[src/rtl/shift_register_165.sv]
// shift_register_165: reads a daisy chain of 74HC165 shift registers into a parallel word
module shift_register_165 #(
  parameter int NUM_ICS = 2,
  parameter int CLK_DIV = 1
) (
  input  logic                   clk_i,
  input  logic                   rst_ni,
  input  logic                   trigger_i,
  input  logic                   data_i,
  output logic                   sclk_o,
  output logic                   load_n_o,
  output logic [NUM_ICS*8-1:0]   data_o,
  output logic                   valid_o,
  output logic                   busy_o
);
  localparam int N  = NUM_ICS * 8;
  localparam int BW = $clog2(N);
  localparam int DW = $clog2(CLK_DIV + 1);

  typedef enum logic [2:0] {IDLE, LOAD, SETTLE, LOW, HIGH} state_t;

  state_t          state_q, state_d;
  logic [DW-1:0]   div_q, div_d;
  logic [BW-1:0]   bit_q, bit_d;
  logic [N-1:0]    shift_q, shift_d;
  logic [N-1:0]    data_q, data_d;
  logic            valid_q, valid_d;
  logic            sclk_q, sclk_d;
  logic            load_n_q, load_n_d;
  logic            busy_q, busy_d;
  logic            last_div;

  assign last_div = div_q == DW'(CLK_DIV - 1);

  // Sequence the load/settle/clock phases; pin outputs follow the next state so they are registered
  always_comb begin
    state_d = state_q;
    div_d   = div_q;
    bit_d   = bit_q;
    shift_d = shift_q;
    data_d  = data_q;
    valid_d = 1'b0;
    if (state_q != IDLE) div_d = last_div ? '0 : div_q + 1'b1;
    case (state_q)
      IDLE: if (trigger_i) begin
        state_d = LOAD;
        div_d   = '0;
        bit_d   = '0;
      end
      LOAD:   if (last_div) state_d = SETTLE;
      SETTLE: if (last_div) state_d = LOW;
      LOW: if (last_div) begin
        shift_d = {shift_q[N-2:0], data_i};
        state_d = HIGH;
      end
      HIGH: if (last_div) begin
        if (bit_q == BW'(N - 1)) begin
          data_d  = shift_q;
          valid_d = 1'b1;
          state_d = IDLE;
        end else begin
          bit_d   = bit_q + 1'b1;
          state_d = LOW;
        end
      end
      default: state_d = IDLE;
    endcase
    sclk_d   = state_d == HIGH;
    load_n_d = state_d != LOAD;
    busy_d   = state_d != IDLE;
  end

  // State and output registers; reset aborts any frame without publishing it
  always_ff @(posedge clk_i or negedge rst_ni) begin
    if (!rst_ni) begin
      state_q  <= IDLE;
      div_q    <= '0;
      bit_q    <= '0;
      shift_q  <= '0;
      data_q   <= '0;
      valid_q  <= 1'b0;
      sclk_q   <= 1'b0;
      load_n_q <= 1'b1;
      busy_q   <= 1'b0;
    end else begin
      state_q  <= state_d;
      div_q    <= div_d;
      bit_q    <= bit_d;
      shift_q  <= shift_d;
      data_q   <= data_d;
      valid_q  <= valid_d;
      sclk_q   <= sclk_d;
      load_n_q <= load_n_d;
      busy_q   <= busy_d;
    end
  end

  assign sclk_o   = sclk_q;
  assign load_n_o = load_n_q;
  assign data_o   = data_q;
  assign valid_o  = valid_q;
  assign busy_o   = busy_q;
endmodule
[config.mk]
export PLATFORM = ihp-sg13g2
export DESIGN_NAME = shift_register_165
export DESIGN_NICKNAME = d
export VERILOG_FILES = /design/src/rtl/shift_register_165.sv
export SDC_FILE = /design/constraint.sdc
export NUM_CORES = 1
export LEC_CHECK = 0
export BUFFER_PORTS_ARGS = -buffer_cell sg13g2_buf_2
export CAP_MARGIN = 10
export CELL_PAD_IN_SITES_DETAIL_PLACEMENT = 0
export CELL_PAD_IN_SITES_GLOBAL_PLACEMENT = 1
export CORE_ASPECT_RATIO = 0.6
export CORE_MARGIN = 30
export CORE_UTILIZATION = 48
export DETAILED_ROUTE_END_ITERATION = 10
export PLACE_DENSITY = 0.92
export SYNTH_ARGS = -nofsm -noshare
export SYNTH_HDL_FRONTEND = slang
export SYNTH_SLANG_ARGS = --single-unit
[constraint.sdc]
create_clock -name clk_i -period 1.4 [get_ports clk_i]
set_input_delay 0.07 -clock clk_i [delete_from_list [all_inputs] [get_ports clk_i]]
set_output_delay 0.07 -clock clk_i [all_outputs]
set_load 0.02 [all_outputs]
==> results.toml, run 1 <==
[sta]
hold_viol = 0
worst_slew_pin_slew_ns = 0.245
holdWs_ns = 0.0401
fin_setup_tns_ns = 0
rsz0062_at_grt = "false"
finClkSkew_ns = 0.00345
drv_fanout = 0
drv_slew = 0
period_minus_slack_ns = 1.19
max-slew-margin-rel_pct = 90.2
setup_violations = 0
post-route-period-util_pct = 84.9
max_freq_mhz = 841

[synthesis]
synth_cells = 127
synth_top_area_share_pct = 64.3
synth-seq-cells = 43
synth.distinct_cells = 24
ys_warn_count = 1
yosysMostFrequentCell = "dfrbpq_1"
syn_nets = 131
synth_top_cells_by_area = "dfrbpq_1 (64%), mux2_1 (14%), mux2_2 (4.9%)"
ys_top_cells_by_count = "dfrbpq_1 (43), mux2_1 (26), mux2_2 (8), nor2_1 (8), o21ai_1 (5)"
ys_seq_area_share_pct = 64.3
syn-cell-area_um2 = 3270
synth_area_per_cell_um2 = 25.8
ys.flop_type = "dfrbpq_1"
synth_area_leader_cell = "dfrbpq_1"

[grt]
grt_max_degree = 9
grt_pass1_vias = 1169
grt_pass1_wl_mm = 8.04
grtUsageTotal_pct = 3.57
antenna_found_initial = 0
grt_overflow = 0

[worst_setup_path]
cp.required_ns = 1.51
ff2ff_path_depth = 5
crit_arrival_ns = 1.30
ff2ff_setup_slack_ns = 0.21
reg2reg_to = "shift_q[1]$_DFFE_PN0P_"
end_kind = "flip-flop"
r2r-start = "state_q[0]$_DFF_PN0_"
start_kind = "flip-flop"
worst-setup-path-type = "flip-flop to flip-flop"
worstPathMaxFanout = 8

[detailed_routing]
wl_per_cell_um = 30.1
wirelength_mm = 5.11
vias = 1064
initialDrtViolationCount = 61
wl_metal3_mm = 2.29
ant_nets = 0
metal2_length_mm = 2.80
viasPerCell = 6.26
wl_metal4_um = 18
drt_pass1_iterations = 4
drcViolationCount = 0

[floorplanning]
io_pins = 24
die_x_um = 167
start_util_pct = 51.0
rows = 16
dieArea_um2 = 20700
die_y_um = 124
core_area_um2 = 6420
nWellTaps = 0

[layout]
num-fill-cells = 334
fin_nets = 171
drive_gt1_share_pct = 27.1
diodes = 0
area_delta_synth_final_pct = 10.9

[clocking]
clkSinkCount = 43
cts_hold_buf = 0
root_buffer = "buf_4"
clk-insertion-delay-late_ns = 0.23
cts_setup_buffers = 0
path_clk_slew_ns = 0.04
cts_tree = "built"
cts_buffer_depth = 2
numCtsBuffers = 9
htreeDepth = 3
postCtsResizedCells = 0

[run]
drv_cap = 0

[run_status]
outcome = "complete, no violations"

[power_and_ir_drop]
leakage_nw = 195
power_density_nw_per_um2 = 913
p_sw_share_pct = 20.1
ir_drop_v = 0.00897
intPower_mw = 2.65
p_comb_share_pct = 17.3
p_seq_share_pct = 67.3
switchingPower_uw = 668
pwr-share-clk_pct = 15.4

[worst_hold_path]
min_to = "shift_q[0]$_DFFE_PN0P_"
hold_start = "data_i"
min_path_cells = 2
hp-class = "primary input to flip-flop"

[placed_design]
gp_congestion = 0.501
post-dp-hpwl_mm = 3.94
port_buffers = 23
-- layer usage --
| metal | GRT usage (%) | share of wire, % | vias to the layer above |
|---|---|---|---|
| Metal2 | 9.16 | 55 | 500 |
| Metal1 | - | - | 560 |
| Metal3 | 5.52 | 45 | 4 |
| Metal5 | 0 | 0 | - |
| Metal4 | 0 | 0.35 | 0 |
-- state kept, by name (all words and copies together) (netlist names) --
name and flops:
busy_o 1, bit_q 4, shift_q 16, sclk_o 1, valid_o 1, data_o 16, state_q 2, div_q 1
load_n_o 1
-- cell usage in the layout, fill, tap and decap left out, drive strengths merged --
cell / count
buf: 44
nor2b: 4
nand2b: 3
o21ai: 5
nand3b: 3
nand4: 2
nor3: 1
dfrbpq: 43
a21oi: 3
and2: 2
mux2: 34
xnor2: 1
nand2: 2
nand3: 1
nor2: 8
and3: 3
inv: 9
a21o: 1
a22oi: 1
-- cells by family (layout without fill, tap and decap cells) --
kind of cell,after synthesis,in the layout,share of synthesized area [%]
multiplexers,34,34,19.3
buffers and inverters,10,53,4.21
AO/OA/AOI/OAI,10,10,2.94
AND/OR/NAND/NOR,29,29,8.81
flip-flops,43,43,64.3
XOR/XNOR,1,1,0.443
-- metrics by stage --
step | setup slack (ns) | total power, mW | cell area, um2 | cells | utilization (%)
2_1_floorplan | 0.329 | 2.66 | 3270 | 127 | -
3_3_place_gp | 0.335 | 2.79 | 3470 | 156 | 54.2
3_5_place_dp | 0.218 | 2.83 | 3470 | 156 | 54.2
4_1_cts | 0.216 | 3.34 | 3630 | 170 | 56.6
5_1_grt | 0.129 | 3.46 | 3630 | 170 | 56.6
6_report | 0.211 | 3.32 | 3630 | 170 | 56.6
-- worst max-delay path: stages, from the launching register on --
cell and delay, ns:
dfrbpq_1 0.26, inv_1 0.09, nor2_1 0.12, and2_1 0.21, buf_1 0.19, mux2_1 0.19
-- final cells by class --
| type | instances | area [um2] | share of cell area (%) |
|---|---|---|---|
| Clock buffer | 9 | 131 | 3.60 |
| Clock inverter | 5 | 27.2 | 0.749 |
| Inverter | 4 | 21.8 | 0.599 |
| Multi-Input combinational cell | 74 | 1030 | 28.4 |
| Sequential cell | 43 | 2110 | 58.0 |
| Timing Repair Buffer | 35 | 316 | 8.69 |
-- worst max-delay path by stage --
stage	start	endpoint	slack, ns	depth (start not counted)
3_3_place_gp	state_q[0]$_DFF_PN0_	shift_q[3]$_DFFE_PN0P_	0.33	5
6_report	state_q[0]$_DFF_PN0_	shift_q[1]$_DFFE_PN0P_	0.21	5
5_1_grt	state_q[0]$_DFF_PN0_	shift_q[1]$_DFFE_PN0P_	0.13	5
3_5_place_dp	state_q[0]$_DFF_PN0_	shift_q[1]$_DFFE_PN0P_	0.22	5
4_1_cts	state_q[0]$_DFF_PN0_	shift_q[1]$_DFFE_PN0P_	0.22	5
2_1_floorplan	sclk_o$_DFF_PN0_	data_o[10]$_DFFE_PN0P_	0.33	6
-- power by group through the flow --
stage / sequential (mW) / combinational [mW] / clock (mW)
2_1_floorplan: 2.21 / 0.452 / 0
3_3_place_gp: 2.24 / 0.552 / 0
3_5_place_dp: 2.26 / 0.572 / 0
4_1_cts: 2.24 / 0.579 / 0.526
5_1_grt: 2.26 / 0.625 / 0.570
6_report: 2.23 / 0.573 / 0.511
Note: power is estimated with default switching activity, not from simulation.
==> inputs of run 2 (changes only) <==
- CORE_UTILIZATION: 48 -> 43
- PLACE_DENSITY: 0.92 -> 0.87
- clock period: 1.4 -> 1 ns (I/O delays scaled with it)
==> results.toml, run 2 (synthesized netlist as in run 1, its figures left out) <==
[floorplanning]
rows = 17
io_pins = 24
die_x_um = 173
start_util_pct = 45.4
dieArea_um2 = 22000
die_y_um = 128
core_area_um2 = 7220
nWellTaps = 0

[worst_setup_path]
start_kind = "flip-flop"
cp-endpoint = "shift_q[4]$_DFFE_PN0P_"
cp.required_ns = 1.11
ff2ff_setup_slack_ns = 0.005
r2r-start = "state_q[1]$_DFF_PN0_"
end_kind = "flip-flop"
ff2ff_path_depth = 5
reg2reg_to = "shift_q[4]$_DFFE_PN0P_"
critPathLaunch = "state_q[1]$_DFF_PN0_"
crit_arrival_ns = 1.11
worstPathMaxFanout = 8
worst-setup-path-type = "flip-flop to flip-flop"

[sta]
max_freq_mhz = 1000
fin_setup_tns_ns = 0
fin_ws_ns = 0.00487
hold_viol = 0
setup_violations = 0
holdWs_ns = 0.0352
drv_fanout = 0
drv_slew = 0
post-route-period-util_pct = 99.5
max-slew-margin-rel_pct = 93.5
worst_slew_pin_slew_ns = 0.162
rsz0062_at_grt = "true"
period_minus_slack_ns = 0.995
finClkSkew_ns = 0.00354

[layout]
final_common_cell = "dfrbpq_1"
fin_cells = 185
final_cell_mix = "dfrbpq_1 (40), buf_2 (28), mux2_1 (26), buf_1 (16), buf_4 (10)"
final_util_pct = 52.9
drive_gt1_share_pct = 30.8
finalInstanceArea_um2 = 3820
num-fill-cells = 386
fin_nets = 184
diodes = 0
area_delta_synth_final_pct = 16.6

[grt]
grt_pass1_wl_mm = 7.83
grt_overflow = 0
grt_pass1_vias = 1184
grtUsageTotal_pct = 3.37
metal2_usage_pct = 8.21
grt_max_degree = 9
metal3_usage_pct = 5.54
metal4_usage_pct = 0
antenna_found_initial = 0
grt-busiest-layer = "Metal2"

[power_and_ir_drop]
totalPowerFinal_mw = 4.79
leakage_nw = 236
ir_drop_v = 0.00595
power_density_nw_per_um2 = 1260

[placed_design]
placed_cell_area_um2 = 3550
gp_congestion = 0.488
place_ws_ns = 0.000792
post-dp-hpwl_mm = 3.82
port_buffers = 23
dp.cells = 162

[run_status]
outcome = "complete, no violations"

[detailed_routing]
ant_nets = 0
wl_per_cell_um = 28.0
drcViolationCount = 0
vias = 1097
initialDrtViolationCount = 91
wirelength_mm = 5.18
drt_pass1_iterations = 4
viasPerCell = 5.93

[run]
drv_cap = 0

[worst_hold_path]
hp-class = "primary input to flip-flop"
hold_start = "trigger_i"

[clocking]
htreeDepth = 3
clkSinkCount = 43
root_buffer = "buf_4"
cts_buffer_depth = 2
path_clk_slew_ns = 0.05
numCtsBuffers = 9
clk-insertion-delay-late_ns = 0.23
cts_tree = "built"
## run 2: cell types whose count changed in the layout (fill, tap and decap cells not counted)
cell	previous run	this run
and2_1	2	1
and2_2	0	1
buf_1	9	16
buf_2	25	28
buf_4	9	10
buf_8	1	4
dfrbpq_1	43	40
dfrbpq_2	0	3
dlygate4sd3_1	0	1
## run 2: layer usage
| metal | part of all wire, % | routed length (um) |
|---|---|---|
| Metal5 | 0 | 0 |
| Metal4 | 1.2 | 64 |
| Metal3 | 45 | 2350 |
| Metal2 | 53 | 2760 |
## run 2: final cells by class
type                            count  area (um2)  area share, %
Multi-Input combinational cell     74        1030           27.0
Clock inverter                      5        27.2          0.713
Clock buffer                       11         145           3.80
Timing Repair Buffer               48         481           12.6
Inverter                            4        21.8          0.570
Sequential cell                    43        2110           55.3
## run 2: worst min-delay path by stage
| stage | cells after the start | endpoint |
|---|---|---|
| 6_report | 3 | div_q$_DFF_PN0_ |
| 3_5_place_dp | 2 | shift_q[0]$_DFFE_PN0P_ |
| 3_3_place_gp | 2 | shift_q[0]$_DFFE_PN0P_ |
| 4_1_cts | 2 | shift_q[0]$_DFFE_PN0P_ |
| 2_1_floorplan | 0 | bit_q[0]$_DFFE_PN0P_ |
| 5_1_grt | 3 | div_q$_DFF_PN0_ |
## run 2: report_power, final
group	switching (mW)	internal, mW	total (mW)
Sequential	0.212	2.90	3.11
Clock	0.381	0.368	0.749
Combinational	0.381	0.552	0.933
## run 2: critical path, cell delays in order (launching register included)
cell and delay [ns]:
dfrbpq_2 0.21, buf_1 0.10, nor2b_1 0.13, and2_2 0.17, buf_8 0.11, mux2_1 0.17
## run 2: what timing repair did
item / CTS / global route
gates resized for setup: 1 / 7
hold buffers: 0 / 1
endpoints found under the setup margin: 17 / 35
pin swaps: 0 / 3
endpoints found under the hold margin: 0 / 1
setup buffers: 1 / 5
==> inputs of run 3 (changes only) <==
- ABC_AREA: default -> 1
- CORE_UTILIZATION: 43 -> 41
- PLACE_DENSITY: 0.87 -> 0.88
- SKIP_LAST_GASP: default -> 1
==> results.toml, run 3 <==
[worst_setup_path]
reg2reg_to = "data_o[1]$_DFFE_PN0P_"
cp.depth = 6
crit_buf_inv = 1
path_cells = "nor2_2, nand2_2, nor2_2, nand2_2, buf_2, o21ai_1"
ff2ff_path_depth = 6
crit_arrival_ns = 1.00
cp.required_ns = 1.10
slowest_delay_ns = 0.19
slowest_stage = "dfrbpq_1"
r2r-start = "state_q[1]$_DFF_PN0_"
ff2ff_setup_slack_ns = 0.1
end_kind = "flip-flop"
worst-setup-path-type = "flip-flop to flip-flop"
crit_family = "simple AND/OR/NAND/NOR gates"
start_kind = "flip-flop"
worstPathMaxFanout = 6

[sta]
setup_violations = 0
post-route-period-util_pct = 90.4
rsz0062_at_grt = "false"
max-slew-margin-rel_pct = 93.4
period_minus_slack_ns = 0.904
drv_slew = 0
drv_fanout = 0
fin_setup_tns_ns = 0
max_freq_mhz = 1110
finClkSkew_ns = 0.00534
hold_viol = 0
worst_slew_pin_slew_ns = 0.167
fin_ws_ns = 0.0963

[clocking]
root_buffer = "buf_4"
cts_tree = "built"
numCtsBuffers = 9
clkSinkCount = 43
htreeDepth = 3
path_clk_slew_ns = 0.05
cts_buffer_depth = 2
clk-insertion-delay-late_ns = 0.23

[grt]
grt_overflow = 0
antenna_found_initial = 0
grt_max_degree = 9
grtUsageTotal_pct = 3.57
grt_pass1_wl_mm = 8.83
grt_pass1_vias = 1432

[detailed_routing]
ant_nets = 0
drcViolationCount = 0
drt_pass1_iterations = 4
wirelength_mm = 5.46
vias = 1335
viasPerCell = 5.43
wl_per_cell_um = 22.2
initialDrtViolationCount = 32

[synthesis]
synth.distinct_cells = 15
synth_cells = 190
ys_warn_count = 1
synth-seq-cells = 43
ys_seq_area_share_pct = 64.5
ys.flop_type = "dfrbpq_1"
yosysMostFrequentCell = "nand2_1"
synth_area_leader_cell = "dfrbpq_1"
syn-cell-area_um2 = 3260
synth_top_area_share_pct = 64.5
synth_top_cells_by_area = "dfrbpq_1 (65%), nand2_1 (10%), o21ai_1 (8.9%)"
synth_area_per_cell_um2 = 17.2
syn_nets = 194
ys_top_cells_by_count = "nand2_1 (46), dfrbpq_1 (43), o21ai_1 (32), inv_1 (28), nand3_1 (9)"

[placed_design]
post-dp-hpwl_mm = 4.20
gp_congestion = 0.481
place_ws_ns = 0.0304
port_buffers = 23

[layout]
fin_nets = 247
area_delta_synth_final_pct = 17.6
final_common_cell = "nand2_1"
num-fill-cells = 455
final_cell_mix = "nand2_1 (45), dfrbpq_1 (41), inv_1 (33), o21ai_1 (32), buf_2 (32)"
drive_gt1_share_pct = 22.0
diodes = 0

[power_and_ir_drop]
power_density_nw_per_um2 = 1150
totalPowerFinal_mw = 4.40
leakage_nw = 266
ir_drop_v = 0.00930

[floorplanning]
io_pins = 24
die_y_um = 129
nWellTaps = 0
rows = 18
core_area_um2 = 7810
die_x_um = 175
dieArea_um2 = 22600
start_util_pct = 41.8

[worst_hold_path]
hp-class = "primary input to async pin"

[run_status]
outcome = "complete, no violations"

[run]
drv_cap = 0
## run 3: cell count changes after synthesis, moves of 3 or more
cell	before	now
nand2_1	2	46
o21ai_1	5	32
mux2_1	26	0
inv_1	4	28
mux2_2	8	0
nand3_1	1	9
buf_1	0	4
nor3_1	0	4
and3_1	3	0
nand3b_1	3	0
## run 3: cell type report
class / count / area, um2 / share of cell area, %
sequential: 43 / 2110 / 55.0
timing repair buffer: 49 / 470 / 12.2
clock inverter: 5 / 27.2 / 0.709
inverter: 28 / 152 / 3.97
multi-input combinational: 112 / 947 / 24.7
clock buffer: 9 / 131 / 3.40
## run 3: kinds of logic after synthesis
| family | Yosys count | synth area share [%] |
|---|---|---|
| and+or+nand+nor | 75 | 18.1 |
| DFF | 43 | 64.5 |
| AOI/OAI and AO/OA | 36 | 10.0 |
| buffers and inverters | 35 | 6.89 |
| xor gates and xnor gates | 1 | 0.445 |
## run 3: worst max-delay path by stage
stage / startpoint / to / slack [ns]
floorplan: sclk_o$_DFF_PN0_ / shift_q[4]$_DFFE_PN0P_ / 0.09
global placement: bit_q[0]$_DFFE_PN0P_ / data_o[2]$_DFFE_PN0P_ / 0.08
CTS: bit_q[0]$_DFFE_PN0P_ / data_o[1]$_DFFE_PN0P_ / 0.02
detailed placement: bit_q[0]$_DFFE_PN0P_ / data_o[1]$_DFFE_PN0P_ / 0.03
global route: state_q[0]$_DFF_PN0_ / shift_q[3]$_DFFE_PN0P_ / 0.0005
finish: state_q[1]$_DFF_PN0_ / data_o[1]$_DFFE_PN0P_ / 0.1
## run 3: stage by stage
| step | std cells | hold slack (ns) | utilization, % | instance area, um2 |
|---|---|---|---|---|
| floorplan | 190 | 0.106 | - | 3260 |
| global placement | 229 | 0.179 | 46.2 | 3610 |
| detailed placement | 229 | 0.184 | 46.2 | 3610 |
| CTS | 245 | 0.0218 | 48.6 | 3800 |
| global route | 246 | 0.0151 | 49.2 | 3840 |
| finish | 246 | 0.0328 | 49.2 | 3840 |
## run 3: report_power, final
part / internal [mW] / switching (mW) / total, mW
Sequential: 2.78 / 0.112 / 2.89
Clock: 0.345 / 0.380 / 0.726
Combinational: 0.298 / 0.487 / 0.785
Total: 3.42 / 0.979 / 4.40
## run 3: what timing repair did
action,CTS,global route
endpoints found under the hold margin,2,0
setup buffers,0,1
endpoints found under the setup margin,0,30
hold buffers,2,0
gates resized for setup,0,10
## run 3: layer usage
metal	vias to the layer above	track usage, %	routed length [um]
Metal5	-	0	0
Metal4	0	0	9
Metal3	8	6.20	2640
Metal2	588	8.35	2810
Metal1	739	-	-
